### config.mk
export PLATFORM = ihp-sg13g2
export DESIGN_NAME = shift_wb_stage
export DESIGN_NICKNAME = d
export VERILOG_FILES = /design/src/rtl/shift_pkg.sv /design/src/rtl/shift_wb_entry.sv /design/src/rtl/shift_wb_stage.sv
export SDC_FILE = /design/constraint.sdc
export NUM_CORES = 1
export LEC_CHECK = 0
export ABC_AREA = 0
export BUFFER_PORTS_ARGS = -buffer_cell sg13g2_buf_4
export CAP_MARGIN = 20
export CORE_MARGIN = 20
export CORE_UTILIZATION = 45
export CTS_CLUSTER_DIAMETER = 60
export DETAILED_ROUTE_END_ITERATION = 6
export PLACE_DENSITY = 0.74
export SKIP_LAST_GASP = 1
export SYNTH_ARGS = -nofsm -noshare
export SYNTH_HDL_FRONTEND = slang
export SYNTH_SLANG_ARGS = --single-unit
### constraint.sdc
create_clock -name clk -period 1.2 [get_ports clk]
set_input_delay 0.18 -clock clk [delete_from_list [all_inputs] [get_ports clk]]
set_output_delay 0.18 -clock clk [all_outputs]
set_load 0.01 [all_outputs]
### src/rtl/shift_pkg.sv
// Shared types and constants for the shift writeback stage.
// The entry struct is the unit that moves through the two-deep skid buffer,
// and makeEntry is where the capture rules live so every load path agrees.
package shift_pkg;

    localparam int DATA_W = 32;
    localparam int REG_AW = 5;

    typedef struct packed {
        logic [DATA_W-1:0] data;
        logic [REG_AW-1:0] rd;
        logic              we;
        logic              zero;
    } entry_t;

    typedef enum logic [1:0] {
        EMPTY = 2'd0,
        ONE   = 2'd1,
        FULL  = 2'd2
    } state_t;

    // Builds an entry from raw shift_unit outputs. Writes to x0 are squashed
    // here so neither writeback nor forwarding ever sees a write to x0.
    function automatic entry_t makeEntry(
        input logic [DATA_W-1:0] sh,
        input logic [REG_AW-1:0] rd,
        input logic              we
    );
        entry_t e;
        e.data = sh;
        e.rd   = rd;
        e.we   = we & (rd != '0);
        e.zero = (sh == '0);
        return e;
    endfunction

endpackage

### src/rtl/shift_wb_entry.sv
// One storage slot of the writeback skid buffer.
// Holds a full entry; clear_i zeroes the contents and wins over load_i.
// Validity is tracked by the owning FSM, not here.
module shift_wb_entry
    import shift_pkg::*;
(
    input  logic   clk,
    input  logic   clear_i,
    input  logic   load_i,
    input  entry_t entry_i,
    output entry_t entry_o
);

    entry_t entry_q;

    // Capture a new entry when loaded; a clear wipes the slot back to zero.
    always_ff @(posedge clk) begin
        if (clear_i) begin
            entry_q <= '0;
        end else if (load_i) begin
            entry_q <= entry_i;
        end
    end

    assign entry_o = entry_q;

endmodule

### src/rtl/shift_wb_stage.sv
// Registered output stage behind shift_unit.
// MAIN drives the writeback port, SKID absorbs the one extra result that can
// arrive while writeback stalls, so in_ready can be a flop and still sustain
// one result per cycle. Forwarding exposes the youngest held result.
module shift_wb_stage
    import shift_pkg::*;
(
    input  logic              clk,
    input  logic              rst_n,
    input  logic              flush,
    input  logic              in_valid,
    output logic              in_ready,
    input  logic [DATA_W-1:0] in_sh,
    input  logic [REG_AW-1:0] in_rd,
    input  logic              in_we,
    output logic              out_valid,
    input  logic              out_ready,
    output logic [DATA_W-1:0] out_data,
    output logic [REG_AW-1:0] out_rd,
    output logic              out_we,
    output logic              out_zero,
    output logic              fwd_valid,
    output logic [REG_AW-1:0] fwd_rd,
    output logic [DATA_W-1:0] fwd_data
);

    state_t state_q;
    state_t state_d;
    logic   inReady_q;

    logic   accept;
    logic   pop;
    logic   loadMain;
    logic   loadSkid;
    logic   clearEntries;
    entry_t newEntry;
    entry_t mainIn;
    entry_t mainEntry;
    entry_t skidEntry;
    entry_t fwdEntry;
    logic   fwdSelValid;

    assign out_valid    = (state_q != EMPTY);
    assign accept       = in_valid & inReady_q;
    assign pop          = out_valid & out_ready;
    assign newEntry     = makeEntry(in_sh, in_rd, in_we);
    assign clearEntries = ~rst_n;

    // Next-state and load decisions. Flush beats everything: nothing is
    // loaded and the buffer empties. In FULL in_ready is already low, so the
    // only event is a pop, which promotes SKID into MAIN.
    always_comb begin
        state_d  = state_q;
        loadMain = 1'b0;
        loadSkid = 1'b0;
        mainIn   = newEntry;
        if (flush) begin
            state_d = EMPTY;
        end else begin
            case (state_q)
                EMPTY: begin
                    if (accept) begin
                        loadMain = 1'b1;
                        state_d  = ONE;
                    end
                end
                ONE: begin
                    if (accept && pop) begin
                        loadMain = 1'b1;
                    end else if (accept) begin
                        loadSkid = 1'b1;
                        state_d  = FULL;
                    end else if (pop) begin
                        state_d  = EMPTY;
                    end
                end
                FULL: begin
                    if (pop) begin
                        loadMain = 1'b1;
                        mainIn   = skidEntry;
                        state_d  = ONE;
                    end
                end
                default: begin
                    state_d = EMPTY;
                end
            endcase
        end
    end

    // State and ready flop. in_ready is computed from the next state so it
    // is already correct on the cycle the buffer fills or drains.
    always_ff @(posedge clk) begin
        if (!rst_n) begin
            state_q   <= EMPTY;
            inReady_q <= 1'b1;
        end else begin
            state_q   <= state_d;
            inReady_q <= (state_d != FULL);
        end
    end

    assign in_ready = inReady_q;

    shift_wb_entry uMain (
        .clk     (clk),
        .clear_i (clearEntries),
        .load_i  (loadMain),
        .entry_i (mainIn),
        .entry_o (mainEntry)
    );

    shift_wb_entry uSkid (
        .clk     (clk),
        .clear_i (clearEntries),
        .load_i  (loadSkid),
        .entry_i (newEntry),
        .entry_o (skidEntry)
    );

    assign out_data = mainEntry.data;
    assign out_rd   = mainEntry.rd;
    assign out_we   = mainEntry.we;
    assign out_zero = mainEntry.zero;

    // Forwarding picks the youngest held entry: SKID only holds data in FULL,
    // otherwise MAIN. With nothing held the forwarding bus reads all zero.
    always_comb begin
        fwdEntry    = (state_q == FULL) ? skidEntry : mainEntry;
        fwdSelValid = (state_q != EMPTY);
        fwd_valid   = fwdSelValid & fwdEntry.we;
        fwd_rd      = fwdSelValid ? fwdEntry.rd : '0;
        fwd_data    = fwdSelValid ? fwdEntry.data : '0;
    end

endmodule

Word-level counts from Yosys, hierarchy flattened. Cells that the tools add are included.

Add/sub/neg operators: 0. Multipliers: 0. Div/mod/pow operators: 0. Order comparisons: 0. Eq/ne operators: 3. Shift-type cells: 0. Mux-type cells: 21. Bitwise gates (word level): 4. Reduce and logical (&&, ||, !) cells: 5.

Operators with widths (number): $mux 39 (4); $logic_not 32->1 (1); $mux 32 (1); $mux 2 (6); $mux 1 (7); $pmux 2 s3 (1); $mux 5 (1); $reduce_bool 5->1 (1); $and 1x1->1 (4); $pmux 1 s3 (1); $eq 2x1->1 const B (1); $eq 2x2->1 const B (1); $logic_not 2->1 (1); $ne 2x2->1 const B (1); $reduce_bool 2->1 (1); $logic_and 1x1->1 (1).

Flip-flop bits (word level): 81. Latch bits: 0. Bits in writable memories: 0. Memory bits (read-only): 0. Bits of input ports: 43. Output and inout bits: 79. Word-level logic and storage cells: 43. Memories kept: 0.

Depth between registers and ports, before layout. Gate-level depths: netlist of run 1.

Word-level depth: 8. Depth in mapped cells: 9. Mapped depth without buffers: 4.

Hierarchy. A second synthesis of run 1 with hierarchy kept.

Cell total of the unflattened synthesis: 508. Area total of the unflattened synthesis: 8809.3 um^2.

Modules (own cells, without submodules): shift_wb_entry (times used 2, cells an instance 170, area an instance 3418.3 um^2, sequential area each 1910.6 um^2); shift_wb_stage (times used 1, cells an instance 168, area an instance 1972.6 um^2, sequential area each 147.0 um^2).

Least setup slack after synthesis of run 1. OpenSTA, ideal clock, no wires.

Path type: register -> register. Start point: reg state_q[1]. End point: reg uMain.entry_q (netlist bit uMain.entry_o[0]). Setup time: 0.126 ns. Arrival: 0.897 ns. Data required time: 1.074 ns. Setup slack: 0.177 ns. Stages on the path, launching flop included: 9. Path buffers: 4. Period minus slack after synthesis: 1.023 ns. Path through: dfrbpq_1 > buf_4 > nand3b_1 > buf_1 > or3_1 > buf_2 > buf_2 > a22oi_1 > a21oi_1.

Cells in the longest elaborated chain, start to end: 6. Elaborated cells on any way between the ends: 13. Those cells by class: eq/ne (2); mux (7); bitwise (1); reduce/logical (3).

Ends and longest elaborated chain: start: declaration (line shift_wb_stage.sv:27) `state_t state_q;`; start signal: assignment (line shift_wb_stage.sv:98) `state_q <= state_d;`; $reduce_bool 2->1 (line shift_wb_stage.sv:43) `assign out_valid = (state_q != EMPTY);`; $and 1x1->1 (line shift_wb_stage.sv:45) `assign pop = out_valid & out_ready;`; $logic_and 1x1->1 (line shift_wb_stage.sv:68) `if (accept && pop) begin`; $mux 1 (line shift_wb_stage.sv:68); $pmux 1 s3 (line shift_wb_stage.sv:60) `case (state_q)`; $mux 1 (line shift_wb_stage.sv:57) `if (flush) begin`; end signal: assignment (line shift_wb_entry.sv:21) `entry_q <= entry_i;`; end: declaration (line shift_wb_entry.sv:14) `entry_t entry_q;`.

Several ways; a longest one is shown, not always the timed one. A chain may end at the register's enable or synchronous reset.

Worst setup path in the final report of run 1.
Start point: reg state_q[1]. End point: reg uSkid.entry_q (netlist bit uSkid.entry_o[6]).

Cells in the longest elaborated chain, start to end: 6. Elaborated cells on any way between the ends: 7. Those cells by class: eq/ne (1); mux (3); bitwise (1); reduce/logical (2).

Ends and longest elaborated chain (line): $reduce_bool 2->1 (shift_wb_stage.sv:43); $and 1x1->1 (shift_wb_stage.sv:45); $logic_and 1x1->1 (shift_wb_stage.sv:68); $mux 1 (shift_wb_stage.sv:68); $mux 1 * (shift_wb_stage.sv:60); $mux 1 * (shift_wb_stage.sv:57); end signal: assignment (shift_wb_entry.sv:21); end: declaration (shift_wb_entry.sv:14).

Every way passes the cells marked *; elsewhere a longest branch is shown, timed or not.

==> results.txt, run 1 <==
The run finished, with violations left. The checks that failed: max-fanout violations, negative setup slack. By startpoint and endpoint, the worst setup path is classified as register to register. The congestion estimate from routability-driven global placement came to 0.5154. The die covers 0.02959 sq mm.

The flow inserted 0 tap cells. The CTS clock-pin slew for the worst setup and hold paths works out to 40 ps. The internal portion of the total power is 5.145 mW. In the final design database the tool counted 846 nets. The run gives 1 as the number of max-fanout violations in the final report. The switching part of the total was 0.1786; the endpoint arrival time on the critical path was 1540 ps. The logs give 409.8 nW for the leakage component of the power and 25 for the count of distinct cell types in the synthesized netlist.

The final wirelength is 22.03 mm. After synthesis, the cell types taking the most area are dfrbpq_1 51%, nand2_1 8.2%, a21oi_1 7.8%. For this run, the slowest stage of the critical path takes 220 ps.

Buffers inserted during clock tree synthesis total 17. The count of buffer and inverter cells on the critical path was 5. The instance count of the mapped netlist was 518. The final worst clock skew came out at 8.378 ps. Clock root buffer: buf_4. The detailed router finished its first iteration with 288 violations. The die is 172.0 um wide.

The fill cell instance count of the final layout is 677, and the number of cells traversed by the worst register-to-register path is 9. In this run the most critical hold path is launched from in_sh[29]. The sequential share of power was 0.605; the mapped cell area was 0.007844 sq mm. Share of Yosys cell area claimed by the top area cell type: 0.5060. The routed layout has 4805 vias. Worst relative slew slack: 0.8838. The worst-case register-to-register setup slack is -140 ps. The endpoint of the worst-slack reg-to-reg timing path was uSkid.entry_o[6]. Among all flip-flop cells after synthesis, the most frequent one is dfrbpq_1.

The Yosys warning count is 1. The detailed-route DRC error count is 0. Walking the worst path, the cells encountered are nand3b_1 -> buf_2 -> nor4_2 -> buf_2 -> buf_8 -> buf_8 -> buf_16 -> nand2_1 -> a21oi_1.

The achievable clock frequency was 0.7461 GHz; the iteration count of the initial detailed-routing pass was 4. On the final layout, the worst hold slack is 15.97 ps. STA classifies the critical path endpoint as a register. Dividing the detail-routed via count by the number of cells gives 5.888.

Among cell families on the critical path, the largest total delay comes from buffers and inverters. The portion of total power attributed to combinational logic was 0.106; the max-capacitance violation count was 0. For this design, the slowest cell found on the critical path is dfrbpq_2. The logs give -140.2 ps for the final worst slack and 0.288 for the clock network power share. The starting density of the core is 0.4640, and the post-synthesis sequential area ratio is 0.5060. The worst hold path was traced through 3 stages. The fraction of layout cells with a size suffix above 1 was 0.3137. The first global-routing pass estimated 30.29 mm of wire. By instance count, the leading cell after synthesis is nand2_1.

The run gives 0.01690 sq mm as the core area. 0 antenna diodes ended up in the layout. In this run, synthesis produced a sequential element count of 81. No sink is reached through more buffers than the 2 on the longest clock path. For the required arrival time at the worst endpoint, the log shows 1400 ps. The worst min-delay path endpoint is uSkid.entry_o[36].

For this design, the sink count on the clock tree is 81. In this run the worst path has a maximum fanout of 8. During I/O placement, the number of pins put on the boundary was 122.

The total routing resource utilization after global routing was 0.09079; the overflow left after global routing was 0. The tools report the initial antenna violation count as 0. Setup repair after global routing could not meet its margin everywhere.

After detailed routing, the average wire length per cell comes to 27.00 um. Detailed placement ended at an HPWL of 15.38 mm. The part of the cycle the worst path needs is 1.117, and the port buffer count is 121. Power spread over the standard cell area amounts to 503.7 mW/mm^2.

For the worst-skew pair, the clock arrives at the later sink with an insertion delay of 340 ps. In the synthesized netlist, the cells that appear most often are 89 x nand2_1, 81 x dfrbpq_1, 67 x a21oi_1. Final number of max-transition violations: 0. The floorplan row count was 34; the switching power was 1.119 mW. Overall power consumption after layout is estimated at 6.264 mW.

For the pin with the worst max-slew slack, the measured transition is 291.3 ps. After synthesis, the mean cell area works out to 15.14 sq um. Measured along the y axis, the die boundary spans 172.0 um.

CTS built an H-tree with a depth of 4. Across the VDD grid, the largest voltage drop is 12.57 mV. Relative to the synthesized area, the layout overhead comes to 58.55%. TritonCTS built the clock tree. After layout, the minimum clock period comes to 1340 ps. Of all cell types, the one taking the most synthesized area is dfrbpq_1. For the maximum number of pins on one net before global-route repair, the log shows 17. The startpoint identified for the worst register-to-register timing path is state_q[1]. The worst setup path is launched from a register. The tools report the count of final hold-check violations as 0. The final count of negative-setup-slack endpoints came out at 69. The type of the tightest min-delay check was input port to register. Number of global-route vias before repair: 4514. Once detail routing completed, the nets flagged for antenna violations numbered 0.
[cell families after synthesis]
group,synth area share
DFF,0.5060
AOI/OAI and AO/OA,0.2007
muxes,0.002313
and+or+nand+nor,0.2091
buffers and inverters,0.08097
other,0.0009254
[flip-flops by register name, indices dropped and copies added, names as in the netlist]
| name | count |
|---|---|
| uMain.entry_o | 39 |
| uSkid.entry_o | 39 |
| state_q | 2 |
| in_ready | 1 |
[how the worst max path moves through the flow]
stage / end / startpoint / slack [ps] / cells past startpoint
3_3_place_gp: uSkid.entry_o[4] / in_valid / 30 / 7
2_1_floorplan: uMain.entry_o[0] / state_q[1] / 180 / 8
4_1_cts: fwd_rd[3] / state_q[0] / -60 / 6
5_1_grt: uSkid.entry_o[6] / state_q[1] / -190 / 9
6_report: uSkid.entry_o[6] / state_q[1] / -140 / 9
3_5_place_dp: uSkid.entry_o[6] / in_valid / -20 / 7
[layer usage]
metal   GRT usage  vias to the layer above  wire length (um)
Metal1          -                     2361                 -
Metal2     0.2394                     2202             11980
Metal3     0.1345                      240              8634
Metal4   0.001714                        2              1392
Metal5          0                        -                28
[worst register-to-register path: cells and delay by family, from the launching register on]
kind	cells	stage delay (ps)
flip-flops	1	220
AND/OR/NAND/NOR	3	390
AO/OA/AOI/OAI	1	90
buffers and inverters	5	500
[layout by cell type (no fill, tap or decap)]
master | netlist | routed
a21oi_1 | 67 | 60
a21oi_2 | 0 | 7
a221oi_1 | 14 | 14
a22oi_1 | 26 | 26
and2_1 | 2 | 1
and2_2 | 0 | 1
and4_1 | 2 | 2
buf_1 | 25 | 37
buf_16 | 0 | 15
buf_2 | 17 | 16
buf_4 | 3 | 124
buf_8 | 3 | 43
dfrbpq_1 | 81 | 79
dfrbpq_2 | 0 | 2
dlygate4sd3_1 | 0 | 16
inv_1 | 34 | 48
inv_4 | 0 | 1
mux2_1 | 1 | 1
nand2_1 | 89 | 47
nand2_2 | 0 | 42
nand2b_1 | 40 | 40
nand3_1 | 40 | 40
nand3b_1 | 1 | 1
nor2_1 | 4 | 2
nor2_2 | 0 | 2
nor2b_1 | 1 | 1
nor3_1 | 1 | 1
nor3_2 | 1 | 1
nor4_1 | 9 | 9
nor4_2 | 1 | 1
o21ai_1 | 53 | 53
or3_1 | 2 | 1
or3_2 | 0 | 1
tiehi | 1 | 81
[final cells by class]
| cell class | count | area [sq um] | share of cell area |
|---|---|---|---|
| Multi-Input combinational cell | 354 | 3435 | 0.2762 |
| Clock inverter | 15 | 81.65 | 0.006566 |
| Clock buffer | 17 | 391.9 | 0.03151 |
| Sequential cell | 81 | 3972 | 0.3194 |
| Inverter | 34 | 190.5 | 0.01532 |
| Timing Repair Buffer | 234 | 3778 | 0.3038 |
| Tie cell | 81 | 587.9 | 0.04727 |
[through the flow]
step | area, sq um | setup slack, ps | instances | utilization | TNS [ps]
6_report | 12440 | -140.2 | 816 | 0.7357 | -3094
5_1_grt | 12440 | -193.4 | 816 | 0.7357 | -7762
4_1_cts | 11370 | -64.83 | 786 | 0.6725 | -769.0
3_5_place_dp | 10350 | -20.41 | 744 | 0.6124 | -212.1
3_3_place_gp | 10350 | 33.02 | 744 | 0.6124 | 0
2_1_floorplan | 8424 | 177.4 | 598 | - | 0
[what timing repair did]
action	CTS	global route
setup endpoints to repair	57	112
hold endpoints to repair	1	19
hold buffers	1	15
gates resized for setup	68	106
pin swaps	8	25
setup buffers	9	17
[power groups by stage]
stage | Sequential (mW) | Combinational [mW] | Clock, mW
after floorplan | 3.82 | 0.204 | 0
after global placement | 3.82 | 0.487 | 0
after detailed placement | 3.82 | 0.496 | 0
after CTS | 3.79 | 0.561 | 1.82
after global routing | 3.79 | 0.717 | 1.94
final | 3.79 | 0.667 | 1.81
Note: power is estimated with default switching activity, not from simulation.
==> run 2, diff against run 1 <==
CELL_PAD_IN_SITES_DETAIL_PLACEMENT = 2   (was unset)
CELL_PAD_IN_SITES_GLOBAL_PLACEMENT = 2   (was unset)
CORE_UTILIZATION = 34   (was 45)
PLACE_DENSITY = 0.86   (was 0.74)
==> run 2 against run 1 <==
  * The run still ends with max-fanout violations, negative setup slack unresolved
  * Sequential share of layout area decreased by 1.8 points
  * Final cell count grew 0.86%
  * Global-route usage up 2.1 points
  * Highest routed layer is now Metal4
==> results.txt, run 2 (synthesized netlist as in run 1, its figures left out) <==
Initial antenna violation count: 0 (unchanged). The tools report the final worst clock skew as 8.721 ps (+0.3426 ps). The post-DP HPWL was 19.13 mm (+24%). Starting density of the core: 0.3508 (-0.1133). Overflow left after global routing: 0 (unchanged). The topmost layer with routed signal wires was Metal4. The max-capacitance violation count was 0 (unchanged). The number of DRC markers after the initial detailed-route iteration is 510 (+77%), and the setup slack at placement is -105.9 ps (-85.47 ps). The logs give 853 (+0.83%) for the number of nets in the layout and 4 (unchanged) for the iteration count of the initial detailed-routing pass. The type of origin of the critical path is a register. The highest cell delay on the worst timing path works out to 220 ps (about the same). The final critical-path required period works out to 1371 ps (+31.13 ps). The run gives 1313 (+94%) as the fill cell instance count of the final layout.

The length of routed Metal4 wiring was 2.277 mm (+64%). TritonCTS built the clock tree. The maximum net fanout on the critical path was 6 (-2); the total power draw was 7.665 mW (+22%).

The kind of critical path was register to register. The number of I/O pins is 122 (unchanged). The final antenna diode count is 0 (unchanged), and the number of global-route vias before repair is 5326 (+18%). The post-layout instance count excluding filler cells was 823 (+0.86%). Achievable clock frequency: 0.7292 GHz (-2.3%). The die extent in x was 191.9 um (+12%).

The final wirelength is 36.01 mm (+63%), and the total number of clock tree sinks is 81 (unchanged). The final worst slack is -171.4 ps (-31.12 ps). The clock root buffer is buf_8. Number of well-tap cells placed: 0 (unchanged). In the layout the commonest cells are 126 x buf_4, 81 x tiehi, 79 x dfrbpq_1. The tools report the length of routed wiring on Metal2 as 19.99 mm (+67%). The global-route wire length before repair came out at 45.13 mm (+49%). The tightest min-delay check is of the input port to register type. The CTS clock-pin slew for the worst setup and hold paths was 30 ps (about the same).

Area enclosed by the die boundary: 0.03682 sq mm (+24%). Cell with the largest stage delay on the worst path: dfrbpq_2. The run finished, with violations left. The count of final hold-check violations was 0 (unchanged).

The level count of the clock H-tree came out at 4 (unchanged). The tools report the leakage component of the power as 691.6 nW (+69%). Mean routed wirelength per cell: 43.76 um (+62%). The per-cell via count in the routed design came out at 6.571 (+12%). For the clock network latency to the later pin of the worst-skew pair, the log shows 310 ps (-30 ps). Setup repair after global routing could not meet its margin everywhere. The final reports fail on max-fanout violations, negative setup slack. The port buffer count came out at 121 (unchanged). The via total after detailed routing was 5408 (+13%); the endpoint arrival time on the critical path was 1520 ps (-20 ps). The required arrival time at the worst endpoint is 1350 ps (-50 ps), and the part of the cycle the worst path needs is 1.143 (+0.02594). The detailed-route DRC error count came out at 0 (unchanged). Traced cell by cell, the critical path runs through nand3b_1 -> buf_4 -> nor4_2 -> buf_2 -> buf_8 -> buf_1 -> nand2_1 -> a21oi_1. On the critical path the largest part of the delay comes from buffers and inverters.

The final count of negative-setup-slack endpoints was 110 (+59%). The total routing resource utilization after global routing is 0.1123 (+0.02148), and the worst voltage drop across the vdd grid is 46.89 mV (+270%). The count of buffer and inverter cells on the critical path is 4 (-1), and the maximum number of pins on one net before global-route repair is 17 (unchanged).

The core area is 0.02236 sq mm (+32%), and the routability-driven placement congestion ratio is 0.5147 (-0.14%). The worst-margin pin slew works out to 353.1 ps (+61.81 ps). The library cell used most frequently in the layout, excluding fill and tap cells, is buf_4. The number of max-fanout violations in the final report is 1 (unchanged), and the final design instance area without fill is 0.01316 sq mm (+5.8%).

The remaining antenna violation count after routing is 0 (unchanged). Power per unit of standard cell area: 582.5 mW/mm^2 (+16%). The logs give 745 (+0.13%) for the post-placement cell count and 0.8592 (-0.02465) for the worst relative slew slack.

The tools report the routed wire length on Metal3 as 13.75 mm (+59%). The placed instance area is 0.01042 sq mm (+0.70%). The worst-case clock buffer depth was 2 (unchanged); the fraction of layout cells with a size suffix above 1 was 0.3670 (+0.05322). The vertical die dimension was 191.9 um (+12%); the growth of design area from synthesis to finish was 67.78%. Final number of max-transition violations: 0 (unchanged).

The number of buffers inserted during clock tree synthesis is 17 (unchanged), and the floorplan row count is 39 (+15%). The tools report the kind of end point of the critical path as a register.
==> run 2: cell type report <==
cell class / count / area [sq um] / area share
Inverter: 34 / 192.3 / 0.01461
Timing Repair Buffer: 241 / 3964 / 0.3013
Clock inverter: 15 / 81.65 / 0.006204
Multi-Input combinational cell: 354 / 3612 / 0.2745
Tie cell: 81 / 587.9 / 0.04467
Clock buffer: 17 / 749.3 / 0.05694
Sequential cell: 81 / 3972 / 0.3018
==> run 2: worst min-delay path: stages <==
cell,delay (ps)
buf_4,60
nand2_2,30
a21oi_1,40
==> run 2: power by group <==
part,total [mW],internal [mW],switching (mW)
sequential,3.80,3.75,0.0524
clock,3.10,2.04,1.06
combinational,0.763,0.361,0.402
total,7.67,6.15,1.52
==> run 2: timing repair <==
action / CTS / global route
setup buffers: 15 / 35
endpoints found under the setup margin: 106 / 114
pin swaps: 10 / 87
gates resized for setup: 68 / 165
hold buffers: 0 / 0
==> run 2: stage by stage <==
step | setup TNS, ps | hold WS, ps | utilization
6_report | -6386 | 50.18 | 0.5885
3_5_place_dp | -3137 | 303.4 | 0.4662
5_1_grt | -14480 | 32.55 | 0.5885
2_1_floorplan | 0 | 283.5 | -
3_3_place_gp | -71.83 | 296.5 | 0.4662
4_1_cts | -1001 | 50.62 | 0.5260
==> run 2: per-layer routing <==
layer   vias up  track usage
Metal3      213       0.1460
Metal2     2813       0.3155
Metal1     2382            -
Metal4        0     0.008680
Metal5        -            0
==> run 2: final timing paths <==
kind	endpoint	slack [ps]	cells past startpoint	startpoint
setup / recovery	uSkid.entry_o[25]	-170	8	state_q[1]
hold / removal	uSkid.entry_o[26]	50	3	in_sh[19]
setup reg to reg	uSkid.entry_o[25]	-170	8	state_q[1]
hold reg to reg	uSkid.entry_o[26]	320	2	uSkid.entry_o[26]
==> run 3, diff against run 2 <==
ABC_AREA = 1   (was 0)
CORE_UTILIZATION = 33   (was 34)
PLACE_DENSITY = 0.85   (was 0.86)
==> run 3 against run 2 <==
  * The run still ends with max-fanout violations, negative setup slack unresolved
  * First-iteration DRC count down 57%
  * Global-route usage down 2.8 points
  * Critical path type is now register to output pin
  * Critical endpoint is now fwd_data[2]
  * Combinational power down 27%
  * Worst hold slack better by 49 ps
  * Highest routed layer unchanged
==> results.txt, run 3 <==
The remaining antenna violation count after routing is 0 (unchanged). The maximum number of pins on one net before global-route repair is 17 (unchanged). The part of the cycle the worst path needs is 1.086 (-0.05663), and the power per unit of standard cell area is 629.8 mW/mm^2 (+8.1%). The final critical-path required period was 1303 ps (-67.95 ps); the Yosys warning count was 1 (unchanged). The mean routed wirelength per cell was 29.84 um (-32%); the worst-margin pin slew was 247.8 ps (-105.4 ps). The leakage component of the power is 789.7 nW (+14%), and the number of max-fanout violations in the final report is 1 (unchanged). Detailed-route DRC error count: 0 (unchanged). Gate family responsible for the most delay along the worst path: buffers and inverters.

STA classifies the critical path endpoint as an output pin. The cell with the largest stage delay on the worst path was dfrbpq_2. The count of distinct cell types in the synthesized netlist was 21 (-16%). Mapped cell area: 0.007829 sq mm (-0.19%). The post-DP HPWL is 18.50 mm (-3.3%), and the sequential cell area in the final layout is 0.003972 sq mm (unchanged).

The max-capacitance violation count was 0 (unchanged); the iteration count of the initial detailed-routing pass was 4 (unchanged). The number of well-tap cells placed was 0 (unchanged). TritonCTS built the clock tree. The endpoint arrival time on the critical path is 1120 ps (-400 ps), and the achievable clock frequency is 0.7672 GHz (+5.2%). Yosys attributes the largest share of cell area to dfrbpq_1 51%, o21ai_1 12%, nand2_1 10%. Traced cell by cell, the critical path runs through inv_2 -> nor2_2 -> inv_4 -> buf_16 -> buf_16 -> o21ai_1 -> buf_4. The clock network latency to the later pin of the worst-skew pair was 300 ps (about the same).

The mean instance size in the synthesized netlist was 14.58 sq um (-3.7%). Switching power: 1.313 mW (-13%). In the layout the commonest cells are 137 x buf_4, 108 x nand2_1, 105 x o21ai_1.

The leading cell type in the layout, fill and taps excluded was buf_4. The number of global-route vias before repair is 4828 (-9.4%). The number of nets in the layout is 841 (-1.4%), and the final core utilization is 0.5030 (-0.08556). The run finished, with violations left. The final number of max-transition violations is 0 (unchanged), and the global-route wire length before repair is 35.47 mm (-21%). The logs give 0.3371 (-0.01367) for the starting density of the core and 0 (unchanged) for the final antenna diode count. The run gives 81 (unchanged) as the total number of clock tree sinks. The synthesized flop and latch total is 81 (unchanged), and the final worst slack is -103.4 ps (+67.95 ps). The logs give 11.23 mV (-76%) for the worst voltage drop across the vdd grid and 0.02322 sq mm (+3.9%) for the core area. The post-route worst hold slack came out at 99.62 ps (+49.44 ps).

The share of Yosys cell area claimed by the top area cell type was 0.5069 (+0.0008966). The floorplan row count came out at 40 (+2.6%). The run gives 0 (unchanged) as the overflow left after global routing. The vertical die dimension is 194.0 um (+1.1%). Relative to the synthesized area, the layout overhead comes to 49.20%. The logs give 0.5449 (+5.9%) for the routability-driven placement congestion ratio and 218 (-57%) for the number of DRC markers after the initial detailed-route iteration. The total power draw was 7.357 mW (-4.0%); the sequential share of power was 0.517 (+0.021). The count of buffer and inverter cells on the critical path came out at 5 (+1). The most frequently used flop master after synthesis was dfrbpq_1. The switching part of the total works out to 0.1785 (-0.01918). The run gives 122 (unchanged) as the number of I/O pins. The post-placement cell count was 761 (+2.1%). The largest total area in the synthesized netlist belongs to dfrbpq_1. The post-layout instance count excluding filler cells came out at 811 (-1.5%). The worst relative slew slack was 0.9012 (+0.04202). The maximum net fanout on the critical path was 7 (+1); the level count of the clock H-tree was 4 (unchanged). The total routing resource utilization after global routing is 0.08399 (-0.02828), and the fraction of layout cells with a size suffix above 1 is 0.2651 (-0.1018). The die extent in x works out to 194.0 um (+1.1%). The type of origin of the critical path is a register. Setup repair after global routing could not meet its margin everywhere. The run gives 0.5069 (+0.0008966) as the post-synthesis sequential area ratio. The highest cell delay on the worst timing path was 190 ps (-30 ps). By count the netlist is led by 109 x nand2_1, 105 x o21ai_1, 81 x dfrbpq_1.

The worst-case clock buffer depth came out at 2 (unchanged). The per-cell via count in the routed design was 5.424 (-17%). The checks that failed: max-fanout violations, negative setup slack.

The final worst clock skew is 3.079 ps (-5.642 ps), and the required arrival time at the worst endpoint is 1020 ps (-330 ps). The internal power contribution came out at 6.043 mW (-1.7%). For the instance count of the mapped netlist, the log shows 537 (+3.7%). The fill cell instance count of the final layout was 1514 (+15%).

The area taken by multi-input logic gates came out at 0.003186 sq mm (-12%). The most frequently used cell type in the post-synthesis netlist was nand2_1. For the via total after detailed routing, the log shows 4399 (-19%).

The number of buffers inserted for hold repair after clock tree synthesis was 0 (unchanged); the final wirelength was 24.20 mm (-33%). The logs give 0 (unchanged) for the count of final hold-check violations and 0.076 (-0.024) for the portion of total power attributed to combinational logic. CTS placed an instance of buf_8 at the clock tree root. Type of the tightest min-delay check: input port to register.

The CTS clock-pin slew for the worst setup and hold paths is 30 ps (about the same). Initial antenna violation count: 0 (unchanged). For the clock network power share, the log shows 0.407 (+0.003). The run gives 17 (unchanged) as the number of buffers inserted during clock tree synthesis. The area enclosed by the die boundary came out at 0.03765 sq mm (+2.2%). The most prevalent standard cell on the critical path is buf_16.

The worst setup path is of the register to output pin kind. The port buffer count is 121 (unchanged). The final count of negative-setup-slack endpoints was 63 (-43%).
-- run 3: worst paths after layout --
kind	cells after the start	start	slack (ps)	end
max	7	state_q[1]	-100	fwd_data[2]
min	3	in_sh[16]	100	uSkid.entry_o[23]
max reg2reg	11	state_q[1]	-90	uMain.entry_o[18]
min reg2reg	2	uSkid.entry_o[29]	310	uSkid.entry_o[29]
-- run 3: cells by family after synthesis --
family / count (synthesis) / synth area share
compound gates: 180 / 0.2106
buf+inv: 86 / 0.08621
flops: 81 / 0.5069
other cells: 1 / 0.0009270
simple gates: 189 / 0.1954
-- run 3: power groups by stage --
stage                     clock [mW]  combinational (mW)  sequential (mW)
after floorplan                    0               0.226             3.83
after CTS                       3.04               0.536             3.81
after global placement             0               0.504             3.84
after global routing            3.13               0.616             3.81
after detailed placement           0               0.524             3.84
final                           2.99               0.560             3.80
-- run 3: per-stage QoR --
step	TNS (ps)	instance area [sq um]	setup slack [ps]
finish	-3052	11680	-103.4
global route	-8126	11680	-155.7
CTS	-1817	11310	-80.68
detailed placement	-23.47	10300	-12.42
global placement	0	10300	56.51
floorplan	0	8410	296.8
-- run 3: final cells by class --
type / count / area share
Clock inverter: 15 / 0.006990
Multi-Input combinational cell: 369 / 0.2728
Timing Repair Buffer: 198 / 0.2398
Inverter: 50 / 0.02594
Clock buffer: 17 / 0.06415
Tie cell: 81 / 0.05033
Sequential cell: 81 / 0.3400
-- run 3: worst register-to-register path: cells and delay by family, from the launching register on --
kind,cells,stage delay [ps]
DFF,1,190
AOI/OAI and AO/OA,2,160
and+or+nand+nor,3,280
buffers and inverters,6,540
-- run 3: timing repair --
| item | CTS | global route |
|---|---|---|
| cloned | 0 | 0 |
| setup buffers | 8 | 13 |
| pin swaps | 6 | 23 |
| resized for setup | 27 | 42 |
| setup endpoints to repair | 38 | 109 |
-- run 3: per-layer routing --
metal   track usage  wire, um  up-vias
Metal1            -         -     2289
Metal2       0.2169     13860     2063
Metal3       0.1266      9993       47
Metal4     0.002633       348        0
Metal5            0         0        -
